**config.mk**
```make
export PLATFORM = ihp-sg13g2
export DESIGN_NAME = mem_bus_arbiter_flat
export DESIGN_NICKNAME = d
export VERILOG_FILES = /design/src/rtl/mem_bus_arbiter_pkg.sv /design/src/rtl/mem_bus_arbiter_if.sv /design/src/rtl/mem_bus_arbiter_rr_pick4.sv /design/src/rtl/mem_bus_arbiter.sv /design/src/flat_wrapper.sv
export SDC_FILE = /design/constraint.sdc
export NUM_CORES = 1
export LEC_CHECK = 0
export BUFFER_PORTS_ARGS = -buffer_cell sg13g2_buf_2
export CAP_MARGIN = 20
export CELL_PAD_IN_SITES_DETAIL_PLACEMENT = 1
export CELL_PAD_IN_SITES_GLOBAL_PLACEMENT = 2
export CORE_ASPECT_RATIO = 1.4
export CORE_MARGIN = 20
export CORE_UTILIZATION = 33
export DETAILED_ROUTE_END_ITERATION = 10
export GPL_TIMING_DRIVEN = 1
export PLACE_DENSITY = 0.94
export REMOVE_ABC_BUFFERS = 1
export SYNTH_ARGS = -nofsm -noshare
export SYNTH_HDL_FRONTEND = slang
export SYNTH_HIERARCHICAL = 1
export SYNTH_SLANG_ARGS = --single-unit
```
**constraint.sdc**
```tcl
create_clock -name clk -period 3.7 [get_ports clk]
set_input_delay 0.185 -clock clk [delete_from_list [all_inputs] [get_ports clk]]
set_output_delay 0.185 -clock clk [all_outputs]
set_load 0.1 [all_outputs]
```
**src/rtl/mem_bus_arbiter_pkg.sv**
```systemverilog
`default_nettype none
// ============================================================================
// Module   : mem_bus_arbiter_pkg
// Brief    : Shared constants, FSM encoding and helpers for mem_bus_arbiter.
// Revision : 1.0
// ============================================================================
package mem_bus_arbiter_pkg;

    localparam int NUM_CORES  = 4;
    localparam int DATA_W_DEF = 64;

    typedef enum logic [1:0] {
        ST_IDLE = 2'd0,
        ST_ADDR = 2'd1,
        ST_DATA = 2'd2,
        ST_END  = 2'd3
    } arb_state_e;

    // Round-robin pointer advances to the core after the one just served.
    function automatic logic [1:0] next_ptr(input logic [1:0] idx);
        return idx + 2'd1;
    endfunction

endpackage
`default_nettype wire

```
**src/rtl/mem_bus_arbiter_if.sv**
```systemverilog
`default_nettype none
// ============================================================================
// Module   : mem_bus_arbiter_if
// Brief    : Per-core request bundle plus the external multiplexed memory bus.
// Revision : 1.0
// ============================================================================
interface mem_bus_arbiter_if #(
    parameter int DATA_W = mem_bus_arbiter_pkg::DATA_W_DEF
);
    import mem_bus_arbiter_pkg::*;

    logic [NUM_CORES-1:0]        req;
    logic [NUM_CORES-1:0]        req_rnw;
    logic [NUM_CORES*DATA_W-1:0] req_addr;
    logic [NUM_CORES*DATA_W-1:0] req_wdata;
    logic [NUM_CORES-1:0]        ack;
    logic [DATA_W-1:0]           rdata;
    logic [NUM_CORES-1:0]        grant;
    logic [DATA_W-1:0]           bus_dout;
    logic [DATA_W-1:0]           bus_din;
    logic                        bus_enb;
    logic                        nALE;
    logic                        nME;
    logic                        nOE;
    logic                        RnW;

    // Arbiter side: owns the external bus strobes and the completion signals.
    modport master (
        input  req, req_rnw, req_addr, req_wdata, bus_din,
        output ack, rdata, grant, bus_dout, bus_enb, nALE, nME, nOE, RnW
    );

    // Core / pad side.
    modport slave (
        output req, req_rnw, req_addr, req_wdata, bus_din,
        input  ack, rdata, grant, bus_dout, bus_enb, nALE, nME, nOE, RnW
    );

endinterface
`default_nettype wire

```
**src/rtl/mem_bus_arbiter_rr_pick4.sv**
```systemverilog
`default_nettype none
// ============================================================================
// Module   : rr_pick4
// Brief    : Combinational 4-way round-robin picker (first request at/after ptr).
// Revision : 1.0
// ============================================================================
module rr_pick4 (
    input  wire logic [3:0] i_req,
    input  wire logic [1:0] i_ptr,
    output logic      [3:0] o_grant,
    output logic      [1:0] o_idx,
    output logic            o_any
);

    always_comb begin : b_pick
        logic [1:0] v_pos;
        o_grant = '0;
        o_idx   = '0;
        o_any   = 1'b0;
        v_pos   = '0;
        for (int i = 0; i < 4; i++) begin
            v_pos = i_ptr + 2'(i);
            if (!o_any && i_req[v_pos]) begin
                o_any          = 1'b1;
                o_idx          = v_pos;
                o_grant[v_pos] = 1'b1;
            end
        end
    end

endmodule
`default_nettype wire

```
**src/rtl/mem_bus_arbiter.sv**
```systemverilog
`default_nettype none
// ============================================================================
// Module   : mem_bus_arbiter
// Brief    : Round-robin arbiter sequencing four cores onto one muxed memory bus.
// Revision : 1.0
// ============================================================================
module mem_bus_arbiter
    import mem_bus_arbiter_pkg::*;
#(
    parameter int DATA_W      = DATA_W_DEF,
    parameter int WAIT_STATES = 0
) (
    input  wire logic      clk,
    input  wire logic      rst_n,
    mem_bus_arbiter_if.master bus
);

    localparam logic [3:0] c_wait_init = 4'(WAIT_STATES);

    arb_state_e             r_state, w_state;
    logic [1:0]             r_ptr, w_ptr;
    logic [1:0]             r_idx, w_idx;
    logic                   r_rnw, w_rnw;
    logic [DATA_W-1:0]      r_wdata, w_wdata;
    logic [3:0]             r_wait, w_wait;
    logic [NUM_CORES-1:0]   r_grant, w_grant;
    logic [NUM_CORES-1:0]   r_ack, w_ack;
    logic [DATA_W-1:0]      r_rdata, w_rdata;
    logic [DATA_W-1:0]      r_bus_dout, w_bus_dout;
    logic                   r_bus_enb, w_bus_enb;
    logic                   r_nale, w_nale;
    logic                   r_nme, w_nme;
    logic                   r_noe, w_noe;
    logic                   r_rnw_out, w_rnw_out;

    logic [NUM_CORES-1:0]   w_pick_grant;
    logic [1:0]             w_pick_idx;
    logic                   w_pick_any;

    rr_pick4 u_pick (
        .i_req   (bus.req),
        .i_ptr   (r_ptr),
        .o_grant (w_pick_grant),
        .o_idx   (w_pick_idx),
        .o_any   (w_pick_any)
    );

    // Every output is computed for the state being entered, then registered.
    always_comb begin
        w_state    = r_state;
        w_ptr      = r_ptr;
        w_idx      = r_idx;
        w_rnw      = r_rnw;
        w_wdata    = r_wdata;
        w_wait     = r_wait;
        w_grant    = r_grant;
        w_ack      = '0;
        w_rdata    = r_rdata;
        w_bus_dout = r_bus_dout;
        w_bus_enb  = r_bus_enb;
        w_nale     = r_nale;
        w_nme      = r_nme;
        w_noe      = r_noe;
        w_rnw_out  = r_rnw_out;

        case (r_state)
            ST_IDLE: begin
                if (w_pick_any) begin
                    w_state    = ST_ADDR;
                    w_grant    = w_pick_grant;
                    w_idx      = w_pick_idx;
                    w_rnw      = bus.req_rnw[w_pick_idx];
                    w_wdata    = bus.req_wdata[32'(w_pick_idx)*DATA_W +: DATA_W];
                    w_bus_dout = bus.req_addr[32'(w_pick_idx)*DATA_W +: DATA_W];
                    w_bus_enb  = 1'b0;
                    w_nale     = 1'b0;
                    w_nme      = 1'b1;
                    w_noe      = 1'b1;
                    w_rnw_out  = bus.req_rnw[w_pick_idx];
                end
            end
            ST_ADDR: begin
                w_state = ST_DATA;
                w_wait  = c_wait_init;
                w_nale  = 1'b0 | 1'b1;
                w_nme   = 1'b0;
                if (r_rnw) begin
                    w_bus_enb = 1'b1;
                    w_noe     = 1'b0;
                end else begin
                    w_bus_enb  = 1'b0;
                    w_bus_dout = r_wdata;
                    w_noe      = 1'b1;
                end
            end
            ST_DATA: begin
                if (r_wait == 4'd0) begin
                    w_state      = ST_END;
                    if (r_rnw) begin
                        w_rdata = bus.bus_din;
                    end
                    // Release the bus a full cycle before the next owner can drive it.
                    w_nme        = 1'b1;
                    w_noe        = 1'b1;
                    w_bus_enb    = 1'b1;
                    w_rnw_out    = 1'b1;
                    w_ack[r_idx] = 1'b1;
                    w_ptr        = next_ptr(r_idx);
                end else begin
                    w_wait = r_wait - 4'd1;
                end
            end
            ST_END: begin
                w_state = ST_IDLE;
                w_grant = '0;
            end
            default: begin
                w_state = ST_IDLE;
            end
        endcase
    end

    always_ff @(posedge clk or negedge rst_n) begin
        if (!rst_n) begin
            r_state    <= ST_IDLE;
            r_ptr      <= '0;
            r_idx      <= '0;
            r_rnw      <= 1'b1;
            r_wdata    <= '0;
            r_wait     <= '0;
            r_grant    <= '0;
            r_ack      <= '0;
            r_rdata    <= '0;
            r_bus_dout <= '0;
            r_bus_enb  <= 1'b1;
            r_nale     <= 1'b1;
            r_nme      <= 1'b1;
            r_noe      <= 1'b1;
            r_rnw_out  <= 1'b1;
        end else begin
            r_state    <= w_state;
            r_ptr      <= w_ptr;
            r_idx      <= w_idx;
            r_rnw      <= w_rnw;
            r_wdata    <= w_wdata;
            r_wait     <= w_wait;
            r_grant    <= w_grant;
            r_ack      <= w_ack;
            r_rdata    <= w_rdata;
            r_bus_dout <= w_bus_dout;
            r_bus_enb  <= w_bus_enb;
            r_nale     <= w_nale;
            r_nme      <= w_nme;
            r_noe      <= w_noe;
            r_rnw_out  <= w_rnw_out;
        end
    end

    assign bus.ack      = r_ack;
    assign bus.rdata    = r_rdata;
    assign bus.grant    = r_grant;
    assign bus.bus_dout = r_bus_dout;
    assign bus.bus_enb  = r_bus_enb;
    assign bus.nALE     = r_nale;
    assign bus.nME      = r_nme;
    assign bus.nOE      = r_noe;
    assign bus.RnW      = r_rnw_out;

endmodule
`default_nettype wire

```
**src/flat_wrapper.sv**
```systemverilog
// flat-port wrapper written by rule: the top's interface ports become plain ports
module mem_bus_arbiter_flat import mem_bus_arbiter_pkg::*;
#(
    parameter int DATA_W      = DATA_W_DEF,
    parameter int WAIT_STATES = 0
)
  (clk, rst_n, bus_req, bus_req_rnw, bus_req_addr, bus_req_wdata, bus_bus_din, bus_ack, bus_rdata, bus_grant, bus_bus_dout, bus_bus_enb, bus_nALE, bus_nME, bus_nOE, bus_RnW);
  mem_bus_arbiter_if #(.DATA_W(DATA_W)) bus_i ();
  input  wire logic clk;
  input  wire logic rst_n;
  input wire logic [$bits(bus_i.req)-1:0] bus_req;
  input wire logic [$bits(bus_i.req_rnw)-1:0] bus_req_rnw;
  input wire logic [$bits(bus_i.req_addr)-1:0] bus_req_addr;
  input wire logic [$bits(bus_i.req_wdata)-1:0] bus_req_wdata;
  input wire logic [$bits(bus_i.bus_din)-1:0] bus_bus_din;
  output wire logic [$bits(bus_i.ack)-1:0] bus_ack;
  output wire logic [$bits(bus_i.rdata)-1:0] bus_rdata;
  output wire logic [$bits(bus_i.grant)-1:0] bus_grant;
  output wire logic [$bits(bus_i.bus_dout)-1:0] bus_bus_dout;
  output wire logic [$bits(bus_i.bus_enb)-1:0] bus_bus_enb;
  output wire logic [$bits(bus_i.nALE)-1:0] bus_nALE;
  output wire logic [$bits(bus_i.nME)-1:0] bus_nME;
  output wire logic [$bits(bus_i.nOE)-1:0] bus_nOE;
  output wire logic [$bits(bus_i.RnW)-1:0] bus_RnW;
  assign bus_i.req = bus_req;
  assign bus_i.req_rnw = bus_req_rnw;
  assign bus_i.req_addr = bus_req_addr;
  assign bus_i.req_wdata = bus_req_wdata;
  assign bus_i.bus_din = bus_bus_din;
  assign bus_ack = bus_i.ack;
  assign bus_rdata = bus_i.rdata;
  assign bus_grant = bus_i.grant;
  assign bus_bus_dout = bus_i.bus_dout;
  assign bus_bus_enb = bus_i.bus_enb;
  assign bus_nALE = bus_i.nALE;
  assign bus_nME = bus_i.nME;
  assign bus_nOE = bus_i.nOE;
  assign bus_RnW = bus_i.RnW;
  mem_bus_arbiter #(.DATA_W(DATA_W), .WAIT_STATES(WAIT_STATES)) u_core (.clk(clk), .rst_n(rst_n), .bus(bus_i));
endmodule
```
==> impl_metrics.yaml, run 1 <==
timing:
  rsz0062_at_grt: "no"
  max_slew_margin_pct: 73.9
  min_period_ps: 2260
  drv_fanout: 0
  setup_viol: 0
  worst_pin_slew_ps: 654
  slew_viol_final: 0
  hold_ws_ps: 130
  fin_skew_ps: 6.97
  period_share_pct: 61.1
  worst_slack_ps: 1440
  hold_viol: 0
  clock.fmax_ghz: 0.442
placed_design:
  place_ws_ps: 1500
  port_buffers: 726
  hpwl_microns: 67100
  gp_congestion: 0.689
clock_tree:
  path_clk_slew_ps: 20
  cts_setup_buffers: 0
  clock-sinks: 216
  cts_htree_levels: 2
  clk_latency_ps: 250
  cts_made_buffers: 32
  cts_resized: 0
  tritoncts: "built"
  hold_buffers: 0
  cts_root_buffer: "buf_16"
  cts_buffer_depth: 3
pwr:
  vdd_drop_max_mv: 5.29
  power_leakage_uw: 2.25
  cellPowerDensity_nw_per_um2: 482
routing:
  drc: 0
  firstDrtPassIters: 4
  wl_microns: 77500
  drt_iter0_drc: 670
  ant_nets: 0
  num_vias: 10900
  wl_per_cell_microns: 44.2
  post_drt_via_cell_ratio: 6.24
synth:
  synthesis.area_sq_um: 21900
  synth_top_area_share_pct: 48.3
  synth.area.top_cells: "dfrbpq_1 48%, mux4_1 22%, mux2_1 11%"
  syn_avg_cell_area_sq_um: 23.8
  synth_seq_cells: 216
  synth_cell_types: 32
  post-synth-top-count-cell: "dfrbpq_1"
  synth_area_leader_cell: "dfrbpq_1"
  postSynthCellCount: 922
  synthTopCellsByCount: "216 x dfrbpq_1, 130 x mux2_1, 129 x mux4_1"
  ys_seq_area_share_pct: 48.3
  synth_warnings: 5
  synth-main-ff-cell: "dfrbpq_1"
grt:
  grt_pass1_wl_microns: 106000
  grt_start_max_net_pins: 9
  antenna_found_initial: 0
  grt_pass1_vias: 12000
  grt-ovfl-total: 0
  grt_usage_pct: 11.0
worst_setup_path:
  crit_path_end_kind: "register"
  rr_worst_depth: 10
  cp_cell_sequence: "buf_1 -> nand2b_1 -> o21ai_1 -> a221oi_1 -> buf_4 -> buf_1 -> buf_1 -> mux4_1 -> nand2_1 -> a22oi_1"
  cp_slowest_cell: "buf_1"
  crit_fanout: 8
  cp_slowest_stage_delay_ps: 390
  cp_data_arrival_time_ps: 2380
  criticalPathCategory: "reg2reg"
  cp_common_cell: "buf_1"
  cp.required_ps: 3820
  startpoint_type: "register"
die:
  io_pins: 727
  die_x_microns: 258
  taps: 0
  start_util_pct: 33.7
  die_h_microns: 345
  core_area_sq_um: 64900
  dieArea_sq_um: 88900
  rows: 79
job:
  max-cap-violations: 0
finish:
  synthToLayoutAreaGrowth_pct: 37.7
  nets: 2338
  antenna-diode-count: 0
  layout-drive-gt1-share_pct: 44.0
hold_path:
  whs_path_depth: 2
  min_path_type: "in2reg"
run_status:
  outcome: "complete, no violations"
worst max-delay path: cells and delay by family (launching register included):
kind / cells / cell delay, ps
compound gates: 3 / 350
buf+inv: 4 / 1050
flops: 1 / 190
mux: 1 / 350
simple gates: 2 / 180
registers in the layout, summed over array words and instances (netlist names), 2 cells and up:
signal / cells
u_core/r_state: 2
u_core/bus.grant: 4
u_core/r_ptr: 2
u_core/r_idx: 2
u_core/r_wdata: 64
u_core/r_wait: 4
u_core/bus.bus_dout: 64
u_core/bus.rdata: 64
u_core/bus.ack: 4
cells by family (layout without fill, tap and decap cells):
kind of cell / count (synthesis) / in the layout / synth area share (%)
xor gates and xnor gates: 2 / 2 / 0.132
and+or+nand+nor: 112 / 112 / 4.10
buffers and inverters: 163 / 992 / 6.51
muxes: 259 / 259 / 33.2
DFF: 216 / 216 / 48.3
AOI/OAI and AO/OA: 170 / 170 / 7.76
routing by layer:
layer   wire, microns  vias up  global-route usage [%]  share of wire, %
Metal4           1670        3                   0.190               2.2
Metal2          40500     5296                    27.0                52
Metal3          35300      203                    17.6                46
Metal1              -     5423                       -                 -
Metal5             17        -                       0             0.022
report_power, final:
group	internal, uW	switching, uW
Clock	1300	671
Sequential	4790	418
Combinational	2720	4650
layout by cell type (no fill, tap or decap), types with 2 or more instances in the layout:
master / netlist / final
buf_2: 30 / 730
dfrbpq_1: 216 / 216
buf_1: 39 / 147
mux2_1: 130 / 130
mux4_1: 129 / 129
inv_1: 78 / 78
nand2_1: 77 / 77
a21oi_1: 75 / 75
a22oi_1: 70 / 70
buf_16: 6 / 33
o21ai_1: 17 / 17
nor2b_1: 7 / 7
nor2_1: 7 / 7
a21o_1: 5 / 5
nand2b_1: 4 / 4
nor3_1: 3 / 3
a221oi_1: 3 / 3
nand3b_1: 2 / 2
and3_1: 2 / 2
nor4_1: 2 / 2
nand3_1: 2 / 2
buf_8: 4 / 2
final cells by class:
cell class	count	area (sq um)
Sequential cell	216	10600
Fill cell	4250	34800
Clock buffer	33	1500
Inverter	79	432
Multi-Input combinational cell	543	9900
Timing Repair Buffer	880	7750
metrics by stage:
stage | cell area (sq um) | TNS, ps | instances | total power [uW] | utilization, %
2_1_floorplan | 20900 | -1312630 | 838 | 12700 | -
3_3_place_gp | 28700 | 0 | 1718 | 12400 | 44.2
3_5_place_dp | 28700 | 0 | 1718 | 12600 | 44.2
4_1_cts | 30200 | 0 | 1751 | 14600 | 46.5
5_1_grt | 30200 | 0 | 1751 | 15100 | 46.5
6_report | 30200 | 0 | 1751 | 14500 | 46.5
worst paths after layout:
check	end	startpoint	slack, ps
max	u_core/bus.bus_dout[33]	u_core/r_ptr[0]	1440
min reg2reg	u_core/bus.nOE	u_core/bus.nOE	290
min in group asynchronous	u_core/bus.RnW	rst_n	190
min	u_core/bus.rdata[18]	bus_bus_din[18]	130
max reg2reg	u_core/bus.bus_dout[33]	u_core/r_ptr[0]	1440
max in group asynchronous	u_core/r_wdata[42]	rst_n	2390
No activity file was read; power rests on OpenSTA's default activity.
==> run 2, diff against run 1 <==
Settings changed: CORE_UTILIZATION 33 to 31, PLACE_DENSITY 0.94 to 0.89.
Clock period 3.7 ns to 2.3 ns, I/O delays scaled along.
==> impl_metrics.yaml, run 2 (same netlist as run 1, synthesis figures left out) <==
run_status:
  outcome: "complete, no violations"
timing:
  drv_fanout: 0
  hold_viol: 0
  max_slew_margin_pct: 82.7
  slew_viol_final: 0
  fin_skew_ps: 4.37
  worst_pin_slew_ps: 434
  clock.fmax_ghz: 0.501
  period_share_pct: 86.7
  min_period_ps: 1990
  rsz0062_at_grt: "no"
  setup_viol: 0
clock_tree:
  hold_buffers: 0
  tritoncts: "built"
  cts_buffer_depth: 3
  clock-sinks: 216
  cts_root_buffer: "buf_16"
  cts_htree_levels: 2
  cts_resized: 0
  cts_made_buffers: 32
  cts_setup_buffers: 0
  path_clk_slew_ps: 20
  clk_latency_ps: 250
routing:
  drc: 0
  wl_metal4_microns: 1080
  wl_metal3_microns: 40400
  num_vias: 10800
  drt_iter0_drc: 504
  ant_nets: 0
  wl_per_cell_microns: 44.6
  wl_microns: 78700
  wl_metal2_microns: 37300
  firstDrtPassIters: 5
  post_drt_via_cell_ratio: 6.11
worst_setup_path:
  startpoint_type: "register"
  reg2reg_setup_slack_ps: 310
  crit_path_end_kind: "register"
  crit_fanout: 8
  cp_slowest_stage_delay_ps: 330
  criticalPathCategory: "reg2reg"
  cp_slowest_cell: "mux4_1"
  critPathTopFamily: "buffers and inverters"
  cp_data_arrival_time_ps: 2120
  cp.required_ps: 2420
  cp_cell_sequence: "buf_1 -> nand2b_1 -> o21ai_1 -> a221oi_1 -> buf_8 -> buf_8 -> buf_1 -> mux4_1 -> nand2_1 -> a22oi_1"
  crit_buf_inv: 4
pwr:
  finalPower_uw: 23600
  p_int_uw: 14200
  vdd_drop_max_mv: 7.58
  p_sw_share_pct: 39.5
  p_clk_share_pct: 13.5
  power_leakage_uw: 2.53
  cellPowerDensity_nw_per_um2: 776
  combPwrFrac_pct: 51.0
  pwr-share-seq_pct: 35.6
  switchingPower_uw: 9320
grt:
  grt-ovfl-total: 0
  antenna_found_initial: 0
  grt_pass1_vias: 12000
  grt_usage_pct: 10.5
  grt_start_max_net_pins: 9
  grt_pass1_wl_microns: 108000
placed_design:
  hpwl_microns: 68600
  port_buffers: 726
  gp_congestion: 0.696
hold_path:
  min_path_type: "in2reg"
finish:
  num-fill-cells: 4607
  nets: 2352
  layout-drive-gt1-share_pct: 44.9
  final_common_cell: "buf_2"
  synthToLayoutAreaGrowth_pct: 38.6
  antenna-diode-count: 0
  layout_common_cells: "746 x buf_2, 216 x dfrbpq_1, 139 x buf_1"
  final_core_util_pct: 43.7
die:
  die_x_microns: 265
  rows: 82
  io_pins: 727
  core_area_sq_um: 69500
  die_h_microns: 355
  start_util_pct: 31.5
  taps: 0
  dieArea_sq_um: 93900
job:
  max-cap-violations: 0
run 2: cell count changes in the layout (fill, tap and decap cells not counted):
| cell | previous run | this run |
|---|---|---|
| buf_1 | 147 | 139 |
| buf_2 | 730 | 746 |
| buf_4 | 1 | 4 |
| buf_8 | 2 | 5 |
run 2: layer usage:
metal,share of wire (%),GRT usage (%)
Metal2,47,23.4
Metal5,0,0
Metal3,51,18.9
Metal4,1.4,0.145
run 2: path summary, 6_finish.rpt:
check	startpoint	endpoint	depth (start not counted)
worst max-delay path	u_core/r_ptr[0]	u_core/bus.bus_dout[10]	10
worst min register to register	u_core/bus.bus_dout[0]	u_core/bus.bus_dout[0]	2
min in group asynchronous	rst_n	u_core/r_wdata[18]	2
worst max register to register	u_core/r_ptr[0]	u_core/bus.bus_dout[10]	10
worst min-delay path	bus_bus_din[35]	u_core/bus.rdata[35]	2
max in group asynchronous	rst_n	u_core/bus.rdata[25]	4
run 2: final cells by class:
type	instances	area [sq um]	area share (%)
Sequential cell	216	10600	34.8
Inverter	79	432	1.42
Multi-Input combinational cell	543	9900	32.6
Timing Repair Buffer	894	7950	26.2
Clock buffer	33	1500	4.93
run 2: power by group through the flow:
stage / sequential (uW) / clock (uW) / combinational (uW)
after floorplan: 12100 / 0 / 6980
after global placement: 8340 / 0 / 11800
after detailed placement: 8420 / 0 / 12000
after CTS: 8400 / 3220 / 12100
after global routing: 8520 / 3350 / 12600
final: 8380 / 3180 / 12000
run 2: metrics by stage:
stage | instances | setup TNS [ps] | area [sq um] | worst slack [ps] | hold WS, ps
after detailed placement | 1732 | 0 | 28900 | 294 | 287
after global routing | 1765 | 0 | 30400 | 173 | 7.62
after floorplan | 838 | -1498100 | 20900 | -11480 | 212
after global placement | 1732 | 0 | 28900 | 414 | 282
final | 1765 | 0 | 30400 | 306 | 57.4
after CTS | 1765 | 0 | 30400 | 286 | 10.3
==> run 3, diff against run 2 <==
Settings changed: PLACE_DENSITY 0.89 to 0.88, SYNTH_HIERARCHICAL 1 to unset.
==> impl_metrics.yaml, run 3 <==
synth:
  post-synth-top-count-cell: "dfrbpq_1"
  synth_comb_area_leader: "multiplexers"
  postSynthCellCount: 934
  synth_xor_area_share_pct: 0.127
  synth_cell_types: 30
  synth_top_area_share_pct: 46.4
  synth_warnings: 1
  synthTopCellsByCount: "216 x dfrbpq_1, 130 x mux2_1, 129 x mux4_1"
  ys_seq_area_share_pct: 46.4
  synth_seq_cells: 216
  synthesis.area_sq_um: 22800
  synth.area.top_cells: "dfrbpq_1 46%, mux4_1 22%, mux2_1 10%"
  synth_area_leader_cell: "dfrbpq_1"
  syn_avg_cell_area_sq_um: 24.4
  synthSimpleGateAreaFrac_pct: 4.65
  synth-compound-area-share_pct: 7.79
  synth-main-ff-cell: "dfrbpq_1"
  synth_mux_area_share_pct: 31.9
routing:
  ant_nets: 0
  drc: 0
  firstDrtPassIters: 4
  num_vias: 10700
  wl_microns: 80300
  wl_per_cell_microns: 45.3
  post_drt_via_cell_ratio: 6.05
  drt_iter0_drc: 561
die:
  io_pins: 727
  core_area_sq_um: 72700
  dieArea_sq_um: 97200
  start_util_pct: 31.4
  die_h_microns: 361
  die_x_microns: 269
  rows: 84
  taps: 0
finish:
  final_common_cell: "buf_2"
  layout-drive-gt1-share_pct: 45.5
  synthToLayoutAreaGrowth_pct: 34.9
  finish.instance_area_sq_um: 30800
  antenna-diode-count: 0
  nets: 2359
  layout_common_cells: "745 x buf_2, 216 x dfrbpq_1, 130 x mux2_1"
clock_tree:
  path_clk_slew_ps: 30
  clk_latency_ps: 260
  cts_made_buffers: 32
  tritoncts: "built"
  cts_resized: 0
  hold_buffers: 0
  clock-sinks: 216
  cts_setup_buffers: 0
  cts_buffer_depth: 3
  cts_root_buffer: "buf_16"
  cts_htree_levels: 2
timing:
  setup_viol: 0
  period_share_pct: 81.9
  hold_viol: 0
  hold_ws_ps: 54.4
  drv_fanout: 0
  max_slew_margin_pct: 84.6
  fin_skew_ps: 8.02
  tns_ps: 0
  rsz0062_at_grt: "no"
  min_period_ps: 1880
  slew_viol_final: 0
  clock.fmax_ghz: 0.531
  worst_pin_slew_ps: 386
hold_path:
  hp-start: "bus_bus_din[10]"
  min_to: "u_core.bus.rdata[10]"
  min_path_type: "in2reg"
  whs_path_depth: 2
grt:
  grt_pass1_wl_microns: 110000
  antenna_found_initial: 0
  grt_start_max_net_pins: 9
  grt_pass1_vias: 12000
  grt_usage_pct: 10.4
  grt-ovfl-total: 0
worst_setup_path:
  crit_path_end_kind: "register"
  cp.required_ps: 2430
  startpoint_type: "register"
  criticalPathCategory: "reg2reg"
  crit_fanout: 8
  worstReg2RegEnd: "u_core.r_wdata[59]"
  rr_worst_depth: 8
  cp_data_arrival_time_ps: 2010
  r2r-start: "u_core.r_ptr[1]"
  reg2reg_setup_slack_ps: 420
pwr:
  pwr-share-seq_pct: 35.7
  p_int_uw: 14400
  switchingPower_uw: 9200
  vdd_drop_max_mv: 8.40
  combPwrFrac_pct: 50.6
  p_sw_share_pct: 39.0
  cellPowerDensity_nw_per_um2: 766
  p_clk_share_pct: 13.7
  power_leakage_uw: 2.70
job:
  max-cap-violations: 0
placed_design:
  hpwl_microns: 70000
  gp_congestion: 0.691
  port_buffers: 726
  place_area_sq_um: 29300
run_status:
  outcome: "complete, no violations"
==> run 3: kinds of logic (layout without fill, tap and decap cells) <==
group | Yosys count | count (layout)
buffers and inverters | 170 | 1008
AOI/OAI and AO/OA | 168 | 168
and+or+nand+nor | 119 | 119
DFF | 216 | 216
muxes | 259 | 259
xor gates and xnor gates | 2 | 2
==> run 3: through the flow <==
step	util, %	instances	setup WS, ps	total power [uW]
global route	42.4	1772	251	24500
global placement	40.3	1739	437	20200
floorplan	-	849	-5100	18300
finish	42.4	1772	416	23600
CTS	42.4	1772	360	23700
detailed placement	40.3	1739	398	20400
==> run 3: per-layer routing <==
layer	up-vias	global-route usage [%]	routed length [microns]
Metal2	5093	22.9	37900
Metal4	4	0.333	1700
Metal5	-	0	31
Metal3	163	18.6	40700
Metal1	5467	-	-
==> run 3: cell type report <==
class	instances	area, sq um
fill	4873	41900
sequential	216	10600
multi-input combinational	548	10100
timing repair buffer	890	8100
clock buffer	33	1500
inverter	85	466
==> run 3: power by group through the flow <==
stage,registers [uW],clock network [uW],logic (uW)
finish,8430,3220,11900
floorplan,12100,0,6170
global route,8570,3380,12600
global placement,8400,0,11800
CTS,8450,3240,12000
detailed placement,8470,0,12000
==> run 3: critical path, cell delays in order, from the launching register on <==
cell      delay, ps
dfrbpq_1        190
buf_1           130
a21oi_1          90
o21ai_1          70
a22oi_1         320
buf_1           330
buf_1           290
mux4_1          210
mux2_1          130
==> run 3: worst max path at each step <==
stage,from,endpoint,slack [ps]
5_1_grt,u_core.r_ptr[1],u_core.r_wdata[59],250
3_3_place_gp,u_core.r_ptr[1],u_core.r_wdata[49],440
3_5_place_dp,u_core.r_ptr[1],u_core.r_wdata[59],400
4_1_cts,u_core.r_ptr[1],u_core.r_wdata[59],360
2_1_floorplan,u_core.r_ptr[1],u_core.r_rnw,-5100
6_report,u_core.r_ptr[1],u_core.r_wdata[59],420
